### config.mk
export PLATFORM = ihp-sg13g2
export DESIGN_NAME = freq_meter
export DESIGN_NICKNAME = d
export VERILOG_FILES = /design/src/rtl/freq_meter.sv
export SDC_FILE = /design/constraint.sdc
export NUM_CORES = 1
export LEC_CHECK = 0
export BUFFER_PORTS_ARGS = -buffer_cell sg13g2_buf_4
export CORE_MARGIN = 20
export CORE_UTILIZATION = 42
export CTS_BUF_LIST = sg13g2_buf_8 sg13g2_buf_16
export CTS_CLUSTER_DIAMETER = 50
export DETAILED_ROUTE_END_ITERATION = 16
export PLACE_DENSITY_LB_ADDON = 0.12
export SYNTH_ARGS = -nofsm -noshare
export SYNTH_HDL_FRONTEND = slang
export SYNTH_SLANG_ARGS = --single-unit
### constraint.sdc
create_clock -name clk -period 1.6 [get_ports clk]
set_input_delay 0.48 -clock clk [delete_from_list [all_inputs] [get_ports clk]]
set_output_delay 0.48 -clock clk [all_outputs]
set_load 0.005 [all_outputs]
### src/rtl/freq_meter.sv
// freq_meter
//   Counts rising edges of an asynchronous input over a fixed gate window of
//   GATE_CYCLES clock cycles and reports the count.
//   Each measurement runs IDLE -> ARM -> GATE -> DONE.
//   The result registers update on the clock edge that ends DONE.
//
// Parameters
//   GATE_CYCLES  gate window length in clk cycles (>= 1)
//   CNT_WIDTH    width of the edge-count result
//
// Ports
//   clk           sole clock, rising edge
//   rst           asynchronous active-high reset
//   sig_i         signal under measurement (asynchronous to clk)
//   start_i       request a measurement (only looked at in IDLE)
//   continuous_i  re-arm after each result (looked at in DONE)
//   busy_o        measurement in progress (ARM, GATE or DONE)
//   freq_o        rising-edge count of the last completed window
//   valid_o       one-cycle pulse when freq_o/ovf_o take a new value
//   ovf_o         last completed window's count saturated
module freq_meter #(
    parameter int GATE_CYCLES = 1000,
    parameter int CNT_WIDTH   = 16
) (
    input  logic                 clk,
    input  logic                 rst,
    input  logic                 sig_i,
    input  logic                 start_i,
    input  logic                 continuous_i,
    output logic                 busy_o,
    output logic [CNT_WIDTH-1:0] freq_o,
    output logic                 valid_o,
    output logic                 ovf_o
);

    // Sized so that GATE_CYCLES itself is representable; the counter never wraps.
    localparam int GW = $clog2(GATE_CYCLES + 1);

    localparam logic [CNT_WIDTH-1:0] CNT_MAX  = {CNT_WIDTH{1'b1}};
    localparam logic [GW-1:0]        GATE_LAST = GW'(GATE_CYCLES - 1);

    typedef enum logic [1:0] {IDLE, ARM, GATE, DONE} state_t;

    state_t               state;
    state_t               state_next;
    logic                 sync1;
    logic                 sync2;
    logic                 history;
    logic                 edge_pulse;
    logic [CNT_WIDTH-1:0] edge_cnt;
    logic                 ovf_flag;
    logic [GW-1:0]        gate_cnt;
    logic                 gate_done;

    // Two-flop synchronizer, then a history flop for rising-edge detection.
    // A high input at reset release counts as an edge because all three flops
    // reset to 0.
    always_ff @(posedge clk or posedge rst) begin
        if (rst) begin
            sync1   <= 1'b0;
            sync2   <= 1'b0;
            history <= 1'b0;
        end else begin
            sync1   <= sig_i;
            sync2   <= sync1;
            history <= sync2;
        end
    end

    assign edge_pulse = sync2 & ~history;
    assign gate_done  = (gate_cnt == GATE_LAST);

    // State register
    always_ff @(posedge clk or posedge rst) begin
        if (rst) begin
            state <= IDLE;
        end else begin
            state <= state_next;
        end
    end

    // Next-state and busy decode
    always_comb begin
        state_next = state;
        busy_o     = 1'b1;
        case (state)
            IDLE: begin
                busy_o = 1'b0;
                if (start_i) begin
                    state_next = ARM;
                end
            end
            ARM: begin
                state_next = GATE;
            end
            GATE: begin
                if (gate_done) begin
                    state_next = DONE;
                end
            end
            DONE: begin
                state_next = continuous_i ? ARM : IDLE;
            end
            default: begin
                state_next = IDLE;
            end
        endcase
    end

    // Datapath.
    // ARM clears the window counters.
    // GATE counts cycles and edge pulses, saturating the edge count and
    // flagging any edge that arrives while it is saturated.
    // DONE publishes the result.
    always_ff @(posedge clk or posedge rst) begin
        if (rst) begin
            edge_cnt <= '0;
            ovf_flag <= 1'b0;
            gate_cnt <= '0;
            freq_o   <= '0;
            ovf_o    <= 1'b0;
            valid_o  <= 1'b0;
        end else begin
            valid_o <= 1'b0;
            case (state)
                ARM: begin
                    edge_cnt <= '0;
                    ovf_flag <= 1'b0;
                    gate_cnt <= '0;
                end
                GATE: begin
                    gate_cnt <= gate_cnt + 1'b1;
                    if (edge_pulse) begin
                        if (edge_cnt == CNT_MAX) begin
                            ovf_flag <= 1'b1;
                        end else begin
                            edge_cnt <= edge_cnt + 1'b1;
                        end
                    end
                end
                DONE: begin
                    freq_o  <= edge_cnt;
                    ovf_o   <= ovf_flag;
                    valid_o <= 1'b1;
                end
                default: begin
                end
            endcase
        end
    end

endmodule
==> results of run 1 <==
-- logic make-up after synthesis --
group,share of synthesized area
AND/OR/NAND/NOR,0.2283
flip-flops,0.5625
multiplexers,0.07958
buffers and inverters,0.04833
AO/OA/AOI/OAI,0.08123
-- metrics by stage --
step                      worst slack, ns  total power [uW]  hold WS, ns  cells
final                              0.3434              3149       0.1925    294
after detailed placement           0.3569              2434       0.1848    279
after global routing               0.2505              3276       0.1960    294
after global placement             0.3615              2433       0.1858    279
after CTS                          0.3362              3174       0.1932    294
after floorplan                   0.03758              2270       0.1836    242
-- report_power, final --
| part | internal, uW | total, uW | switching, uW |
|---|---|---|---|
| Sequential | 1850 | 1940 | 85.9 |
| Clock | 425 | 739 | 313 |
| Combinational | 195 | 470 | 275 |
| Total | 2470 | 3150 | 674 |
-- routing by layer --
layer / global-route usage / wire (um) / vias up
Metal5: 0 / 0 / -
Metal4: 0 / 132 / 0
Metal3: 0.08588 / 3296 / 29
Metal2: 0.1275 / 3689 / 825
Metal1: - / - / 1000
-- sequential cells by signal, summed over array words and instances (netlist names) --
register,flops
edge_cnt,16
freq_o,16
gate_cnt,10
history,1
ovf_flag,1
ovf_o,1
state,2
sync1,1
sync2,1
valid_o,1
-- cell usage after synthesis --
| cell type | count | area, um^2 |
|---|---|---|
| a22oi_1 | 2 | 21.70 |
| nand2_1 | 28 | 203.2 |
| nand4_1 | 12 | 130.6 |
| buf_4 | 2 | 29.03 |
| nor4_1 | 6 | 65.32 |
| buf_1 | 6 | 43.55 |
| nand2b_1 | 3 | 27.22 |
| nor3_1 | 6 | 54.43 |
| and3_2 | 1 | 12.70 |
| dfrbpq_1 | 50 | 2449 |
| a221oi_1 | 1 | 14.52 |
| inv_1 | 16 | 87.09 |
| buf_2 | 3 | 27.22 |
| nor2_1 | 12 | 87.09 |
| mux2_2 | 1 | 19.96 |
| buf_8 | 1 | 23.59 |
| nand3_1 | 14 | 127.0 |
| mux2_1 | 18 | 326.6 |
| nor2b_1 | 2 | 18.14 |
| a21oi_1 | 10 | 90.72 |
| and2_1 | 8 | 72.58 |
| and3_1 | 7 | 88.91 |
| and4_1 | 5 | 72.58 |
| nor2b_2 | 2 | 25.40 |
| o21ai_1 | 25 | 226.8 |
| or2_1 | 1 | 9.072 |
-- final cells by class --
| type | count | share of cell area |
|---|---|---|
| Multi-Input combinational cell | 164 | 0.3385 |
| Sequential cell | 50 | 0.4893 |
| Inverter | 16 | 0.01740 |
| Clock buffer | 9 | 0.04241 |
| Timing Repair Buffer | 49 | 0.1058 |
| Clock inverter | 6 | 0.006524 |
-- worst max-delay path, delay by kind of cell (launching register included) --
family / cells / cell delay (ns)
multiplexers: 1 / 0.21
buffers and inverters: 1 / 0.15
AND/OR/NAND/NOR: 3 / 0.56
flip-flops: 1 / 0.23
-- final timing paths --
check                                     endpoint  slack (ns)  cells after the start
min in group asynchronous  edge_cnt[9]$_DFFE_PP0P_        0.64                      2
max in group asynchronous    freq_o[2]$_DFFE_PP0P_        0.61                      4
setup reg to reg           edge_cnt[9]$_DFFE_PP0P_        0.34                      5
hold reg to reg                    sync2$_DFF_PP0_        0.19                      0
setup / recovery           edge_cnt[9]$_DFFE_PP0P_        0.34                      5
hold / removal                     sync2$_DFF_PP0_        0.19                      0
==> qor.csv, run 1 <==
stage,metric,value,unit
global_routing,grt_pass1_vias,1877,
worst_setup_path,critPathLaunchType,flop,
timing,worstMarginPinSlew,0.3045,ns
floorplan,die_y,141.8,um
global_routing,grt_pass1_wl,11560,um
place,globalplace.congestion,0.4721,
yosys,synth_cells,242,
drt,drtIter0Drc,80,
cells_and_area,multiInputGateArea,1695,um^2
place,dpl_cell_area,4761,um^2
clock_network,clkTransAtPathRegs,0.03,ns
power,leakage,0.3337,uW
timing,fin_skew,0.004311,ns
yosys,synth_seq_cells,50,
timing,finalMaxSlewViolations,0,
floorplan,core_area,9954,um^2
floorplan,n_tap_cell,0,
power,ir_worst_vdd,4.820,mV
yosys,synthesis.area,4355,um^2
clock_network,clock_sinks,50,
clock_network,cts_root_buf,buf_8,
yosys,seq_area_frac_synth,0.5625,
yosys,syn_nets,247,
timing,fmax,0.7958,GHz
yosys,yosys_warnings,1,
yosys,avgSynthCellArea,17.99,um^2
timing,hold_viol_final,0,
worst_setup_path,worstPathArrival,1.32,ns
cells_and_area,mostFrequentLayoutCell,dfrbpq_1,
global_routing,grt_use_total,0.05211,
yosys,yosysUniqueCellTypes,26,
place,portBuffers,23,
clock_network,clk_latency,0.17,ns
timing,drv_fanout,0,
cells_and_area,num_antenna_cells,0,
clock_network,cts_buffers,9,
drt,antenna_left,0,
hold_path,hp-start,sync1$_DFF_PP0_,
clock_network,postCtsSetupBuffers,0,
cells_and_area,drive_gt1_frac,0.1361,
timing,setup_viol,0,
drt,wl_per_cell,24.21,um
worst_setup_path,crit_start,edge_cnt[1]$_DFFE_PP0P_,
cells_and_area,nFillCells,580,
worst_setup_path,cp_max_fo,7,
outcome,status,completed,
drt,drcViolationCount,0,
floorplan,initial_core_util,0.4375,
drt,avgViaCountPerCell,6.306,
cells_and_area,final_cell_mix,"50 x dfrbpq_1, 28 x nand2_1, 25 x o21ai_1",
cells_and_area,final_util,0.5029,
clock_network,cts_buffer_depth,2,
job,maxCapViolCount,0,
clock_network,cts_tree,built,
worst_setup_path,cp-end-kind,flop,
floorplan,die_w,141.8,um
hold_path,hold_path_class,reg2reg,
worst_setup_path,crit_path_max_incr_delay,0.26,ns
clock_network,htree_levels,3,
timing,fin_crit,1.257,ns
cells_and_area,fin_nets,295,
worst_setup_path,required,1.66,ns
drt,wirelength,7118,um
drt,dr.pass1.iters,4,
timing,slew_headroom,0.8785,
cells_and_area,fin_area,5006,um^2
global_routing,antenna_found_initial,0,
place,dp_hpwl,5370,um
floorplan,die_area,20110,um^2
global_routing,grt_max_degree,9,
worst_setup_path,reg2reg_from,edge_cnt[1]$_DFFE_PP0P_,
cells_and_area,seq_area,2449,um^2
timing,rsz0062_at_grt,no,
timing,finalCritPeriodShare,0.7854,
clock_network,cts_resized,0,
power,power_density,629.0,nW/um^2
worst_setup_path,slowest_stage,nor4_1,
worst_setup_path,path_class,reg2reg,
floorplan,rows,26,
worst_setup_path,worstPathCellList,"and3_2, nand4_1, buf_1, nor4_1, mux2_1",
drt,dr_total_vias,1854,
clock_network,hold_buffers,0,
floorplan,io_pins,24,
cells_and_area,area_growth,14.96,%
timing,tns,0,ns
global_routing,grt-ovfl-total,0,
Note: power is estimated with default switching activity, not from simulation.
==> run 2, diff against run 1 <==
clock period = 1 ns   (was 1.6 ns; I/O delays follow)
==> run 2 against run 1 <==
Net effect: the flow now finishes with violations (negative setup slack); sequential share of layout area fell by 6.1 points; critical path depth did not move; hold slack improved by 0.0062 ns; core utilization rose by 7.4 points; non-clock buffer count rose by 55; count of clock-buffer cells in the layout did not move; sequential cell count did not move; combinational power rose to 2.7 times the previous value; highest routed layer unchanged.
==> qor.csv, run 2 (synthesis gave the netlist of run 1 again) <==
stage,metric,value,unit,change
clock_network,cts_tree,built,,
cells_and_area,mostFrequentLayoutCell,buf_1,,
cells_and_area,num_antenna_cells,0,,unchanged
cells_and_area,final_cell_mix,"54 x buf_1, 44 x dfrbpq_1, 27 x nand2_1, 27 x buf_4, 25 x o21ai_1",,
drt,metal2_length,4139,um,+12%
hold_path,hp-start,sync1$_DFF_PP0_,,
timing,fin_skew,0.004436,ns,+0.0001249 ns
floorplan,die_w,141.8,um,unchanged
power,clkPwrFrac,0.218,,-0.017
worst_setup_path,critPathLaunchType,flop,,
cells_and_area,fin_nets,350,,+19%
place,globalplace.congestion,0.4627,,-2.0%
timing,finalCritPeriodShare,1.003,,+0.2175
timing,setup_viol,3,,+3
global_routing,grt_use_total,0.05638,,+0.004274
place,dpl_cell_area,5178,um^2,+8.8%
power,p_sw,1210,uW,+79%
drt,wirelength,7899,um,+11%
global_routing,grt_pass1_wl,12520,um,+8.3%
place,dp_hpwl,5845,um,+8.8%
clock_network,hold_buffers,0,,unchanged
worst_setup_path,required,1.06,ns,-0.60 ns
worst_setup_path,r2r_cells,5,,unchanged
timing,fin_crit,1.003,ns,-0.2537 ns
floorplan,n_tap_cell,0,,unchanged
clock_network,htree_levels,3,,unchanged
clock_network,clk_latency,0.18,ns,about the same
outcome,violations,negative setup slack,,
floorplan,initial_core_util,0.4375,,unchanged
timing,hold_viol_final,0,,unchanged
floorplan,io_pins,24,,unchanged
cells_and_area,fin_area,5743,um^2,+15%
worst_setup_path,cp-end-kind,flop,,
timing,fin_ws,-0.002899,ns,-0.3463 ns
cells_and_area,area_growth,31.88,%,
timing,rsz0062_at_grt,yes,,
clock_network,cts_buffers,9,,unchanged
worst_setup_path,crit_path_max_incr_delay,0.19,ns,-0.07 ns
floorplan,rows,26,,unchanged
cells_and_area,drive_gt1_frac,0.2486,,+0.1125
hold_path,hold_path_class,reg2reg,,
hold_path,holdPathStages,0,,unchanged
global_routing,antenna_found_initial,0,,unchanged
worst_setup_path,cp_max_fo,7,,unchanged
worst_setup_path,path_class,reg2reg,,
drt,dr.pass1.iters,4,,unchanged
worst_setup_path,path_delay_family,simple AND/OR/NAND/NOR gates,,
drt,wl_per_cell,22.57,um,-6.8%
timing,worstMarginPinSlew,0.2122,ns,-0.09233 ns
job,maxCapViolCount,0,,unchanged
power,finalPower,5504,uW,+75%
worst_setup_path,crit_start,edge_cnt[0]$_DFFE_PP0P_,,
global_routing,grt-ovfl-total,0,,unchanged
timing,slew_headroom,0.9154,,+0.03682
worst_setup_path,slowest_stage,mux2_1,,
floorplan,die_area,20110,um^2,unchanged
power,leakage,0.2995,uW,-10%
worst_setup_path,crit_cells,5,,unchanged
global_routing,use_metal2,0.1383,,+0.01084
power,switching_share,0.2198,,+0.005727
worst_setup_path,reg2reg_from,edge_cnt[0]$_DFFE_PP0P_,,
global_routing,metal3_usage,0.09264,,+0.006757
cells_and_area,top_regs,"edge_cnt x16, freq_o x16, gate_cnt x10",,
global_routing,grt_max_degree,9,,unchanged
clock_network,clkTransAtPathRegs,0.03,ns,about the same
timing,fmax,0.9971,GHz,+25%
drt,route.metal3.wl,3539,um,+7.4%
clock_network,cts_buffer_depth,2,,unchanged
clock_network,clock_sinks,50,,unchanged
worst_setup_path,worstPathArrival,1.06,ns,-0.26 ns
power,power_density,958.5,nW/um^2,+52%
power,seqPwrFrac,0.552,,-0.064
timing,drv_fanout,0,,unchanged
place,pre_cts_ws,-0.05706,ns,-0.4139 ns
cells_and_area,final_util,0.5769,,+0.07401
power,p_comb_frac,0.230,,+0.081
drt,wl_metal4,220,um,+67%
drt,drtIter0Drc,66,,-18%
drt,drcViolationCount,0,,unchanged
global_routing,grt_pass1_vias,2066,,+10%
worst_setup_path,critPathBufInv,1,,unchanged
drt,antenna_left,0,,unchanged
outcome,status,"complete, but fails checks",,
drt,avgViaCountPerCell,5.971,,-5.3%
floorplan,core_area,9954,um^2,unchanged
drt,dr_total_vias,2090,,+13%
global_routing,grt_util_metal4,0,,unchanged
power,p_int,4294,uW,+74%
worst_setup_path,worstPathCellList,"and3_2, nand4_1, buf_4, nor4_2, mux2_1",,
clock_network,cts_root_buf,buf_8,,
timing,finalMaxSlewViolations,0,,unchanged
global_routing,busiest_layer,Metal2,,
power,ir_worst_vdd,9.789,mV,+100%
floorplan,die_y,141.8,um,unchanged
place,portBuffers,23,,unchanged
## run 2: metal layers
layer,share of wire,vias to the layer above
Metal1,-,1103
Metal3,0.45,49
Metal5,0,-
Metal2,0.52,938
Metal4,0.028,0
## run 2: final cells by class
class	instances	area, um^2
fill	540	4211
sequential	50	2460
multi-input combinational	164	1794
inverter	16	107.1
timing repair buffer	104	1130
clock inverter	7	38.10
clock buffer	9	212.3
## run 2: path summary, 6_finish.rpt
| path | endpoint | slack, ns |
|---|---|---|
| worst max register to register | edge_cnt[13]$_DFFE_PP0P_ | -0.003 |
| min in group asynchronous | freq_o[4]$_DFFE_PP0P_ | 0.40 |
| worst min-delay path | sync2$_DFF_PP0_ | 0.20 |
| worst min register to register | sync2$_DFF_PP0_ | 0.20 |
| max in group asynchronous | state[0]$_DFFE_PP0P_ | 0.32 |
| worst max-delay path | edge_cnt[13]$_DFFE_PP0P_ | -0.003 |
## run 2: per-stage QoR
stage	TNS [ns]	std cells	hold slack, ns
6_report	-0.005179	350	0.1987
4_1_cts	-0.04074	342	0.1985
2_1_floorplan	-0.01317	242	0.1836
3_5_place_dp	-0.2413	323	0.1871
5_1_grt	-0.6888	350	0.1918
3_3_place_gp	-0.1307	323	0.1849
## run 2: power groups by stage
stage	clock [uW]	sequential [uW]	combinational, uW
2_1_floorplan	0	3080	551
3_3_place_gp	0	3050	994
3_5_place_dp	0	3050	1000
4_1_cts	1230	3030	1060
5_1_grt	1300	3050	1390
6_report	1200	3040	1270
## run 2: timing repair
item / CTS / global route
setup endpoints to repair: 11 / 20
setup buffers: 3 / 8
gates cloned: 0 / 0
resized for setup: 15 / 23
endpoints found under the hold margin: 0 / 0
pin swaps: 4 / 15
==> run 3, diff against run 2 <==
CORE_UTILIZATION = 50   (was 42)
==> run 3 against run 2 <==
Net effect: the flow still finishes with violations (negative setup slack); design area shrank 1.4%; maximum frequency is 3.1% lower; non-clock buffer count decreased by 4; sequential cell count did not move; setup slack worse by 0.032 ns; routed wire length decreased by 2.1%; core utilization is 12 points higher; global-route usage grew 0.41 points; final cell count is 1.4% lower; count of clock-buffer cells in the layout unchanged; power is 2.9% lower; critical path type unchanged; largest power group unchanged.
==> qor.csv, run 3 (synthesis gave the netlist of run 1 again) <==
stage,metric,value,unit,change
outcome,status,"complete, but fails checks",,
outcome,violations,negative setup slack,,
timing,finalMaxSlewViolations,0,,unchanged
drt,wl_per_cell,22.41,um,-0.70%
worst_setup_path,path_delay_family,simple AND/OR/NAND/NOR gates,,
worst_setup_path,critPathBufInv,1,,unchanged
global_routing,grt_pass1_vias,2058,,-0.39%
drt,wirelength,7732,um,-2.1%
floorplan,rows,23,,-12%
hold_path,hold_path_class,reg2reg,,
drt,drtIter0Drc,120,,+82%
timing,setup_viol,8,,+5
power,ir_worst_vdd,6.459,mV,-34%
global_routing,grt_max_degree,9,,unchanged
cells_and_area,top_regs,"edge_cnt x16, freq_o x16, gate_cnt x10",,
cells_and_area,nFillCells,376,,-30%
global_routing,grt_pass1_wl,12160,um,-2.9%
global_routing,antenna_found_initial,0,,unchanged
worst_setup_path,cp-end-kind,flop,,
drt,antenna_left,0,,unchanged
power,leakage,0.1918,uW,-36%
cells_and_area,fin_nets,346,,-1.1%
timing,rsz0062_at_grt,yes,,
clock_network,htree_levels,3,,unchanged
place,dpl_cell_area,5157,um^2,-0.42%
timing,finalCritPeriodShare,1.035,,+0.03168
cells_and_area,area_growth,30.04,%,
worst_setup_path,worstPathCellList,"nor2b_2, buf_2, and3_2, nand4_1, mux2_1",,
clock_network,cts_buffer_depth,2,,unchanged
timing,fin_ws,-0.03458,ns,-0.03168 ns
worst_setup_path,crit_path_max_incr_delay,0.19,ns,about the same
clock_network,clkTransAtPathRegs,0.03,ns,about the same
place,portBuffers,23,,unchanged
global_routing,grt-ovfl-total,0,,unchanged
clock_network,clk_latency,0.17,ns,about the same
power,finalPower,5344,uW,-2.9%
drt,metal2_length,4110,um,-0.70%
timing,drv_fanout,0,,unchanged
floorplan,die_area,17770,um^2,-12%
drt,drcViolationCount,0,,unchanged
drt,dr.pass1.iters,4,,unchanged
floorplan,die_y,133.3,um,-6.0%
cells_and_area,final_cell_mix,"56 x buf_1, 46 x dfrbpq_1, 28 x buf_4",,
drt,dr_total_vias,2045,,-2.2%
drt,wl_metal4,162,um,-26%
clock_network,cts_buffers,9,,unchanged
floorplan,io_pins,24,,unchanged
timing,slew_headroom,0.9338,,+0.01839
job,maxCapViolCount,0,,unchanged
floorplan,die_w,133.3,um,-6.0%
clock_network,clock_sinks,50,,unchanged
drt,route.metal3.wl,3442,um,-2.7%
cells_and_area,mostFrequentLayoutCell,buf_1,,
worst_setup_path,cp_max_fo,4,,-3
floorplan,initial_core_util,0.5379,,+0.1004
place,dp_hpwl,5612,um,-4.0%
cells_and_area,num_antenna_cells,0,,unchanged
worst_setup_path,slowest_stage,dfrbpq_1,,
place,globalplace.congestion,0.4671,,+0.95%
global_routing,grt_use_total,0.06049,,+0.004114
timing,worstMarginPinSlew,0.1661,ns,-0.04611 ns
drt,highest_layer,Metal5,,
clock_network,cts_tree,built,,
timing,fin_crit,1.035,ns,+0.03168 ns
timing,fmax,0.9666,GHz,-3.1%
cells_and_area,drive_gt1_frac,0.2348,,-0.01379
drt,avgViaCountPerCell,5.928,,-0.74%
power,power_density,943.7,nW/um^2,-1.5%
timing,hold_viol_final,0,,unchanged
worst_setup_path,critPathLaunchType,flop,,
clock_network,cts_root_buf,buf_8,,
worst_setup_path,path_class,reg2reg,,
timing,fin_skew,0.003422,ns,-0.001014 ns
cells_and_area,fin_area,5663,um^2,-1.4%
worst_setup_path,worstPathArrival,1.09,ns,+0.03 ns
clock_network,hold_buffers,0,,unchanged
floorplan,n_tap_cell,0,,unchanged
worst_setup_path,required,1.06,ns,about the same
floorplan,core_area,8096,um^2,-19%
## run 3: worst paths after layout
kind	start	end	slack [ns]	cells after the start
min in group asynchronous	rst	history$_DFF_PP0_	0.40	2
setup / recovery	state[1]$_DFFE_PP0P_	edge_cnt[12]$_DFFE_PP0P_	-0.03	5
max in group asynchronous	rst	freq_o[1]$_DFFE_PP0P_	0.35	4
hold / removal	sync1$_DFF_PP0_	sync2$_DFF_PP0_	0.19	0
hold reg to reg	sync1$_DFF_PP0_	sync2$_DFF_PP0_	0.19	0
setup reg to reg	state[1]$_DFFE_PP0P_	edge_cnt[12]$_DFFE_PP0P_	-0.03	5
## run 3: power by group
group | switching [uW] | internal, uW
sequential | 72.7 | 2970
combinational | 594 | 525
clock | 499 | 681
total | 1170 | 4180
## run 3: worst register-to-register path, delay by kind of cell, from the launching register on
family	cells	stage delay (ns)
buf+inv	1	0.12
flops	1	0.19
mux	1	0.16
simple gates	3	0.46
## run 3: final cells by class
cell class,instances,area (um^2),area share
flip-flops and latches,50,2457,0.4338
inverters,16,96.16,0.01698
repair buffers,100,1074,0.1897
clock inverters,6,32.66,0.005767
clock buffers,9,212.3,0.03749
multi-input cells,164,1791,0.3162
## run 3: stage by stage
step / util / std cells / worst slack, ns / hold WS [ns] / TNS [ns]
after global routing: 0.6995 / 345 / -0.1051 / 0.1982 / -1.061
after detailed placement: 0.6369 / 311 / -0.04781 / 0.1885 / -0.2581
after floorplan: - / 242 / -0.007130 / 0.1836 / -0.01317
final: 0.6995 / 345 / -0.03458 / 0.1944 / -0.1520
after CTS: 0.6791 / 334 / -0.03235 / 0.1966 / -0.1342
after global placement: 0.6369 / 311 / -0.02669 / 0.1858 / -0.1612
## run 3: layer usage
layer / vias to the layer above / global-route usage
Metal5: - / 0
Metal1: 1093 / -
Metal4: 2 / 0
Metal3: 33 / 0.1005
Metal2: 917 / 0.1471
## run 3: what timing repair did
action,4_1_cts,5_1_grt
cloned,0,0
setup endpoints to repair,14,26
resized for setup,12,15
pin swaps,6,18
setup buffers,8,12
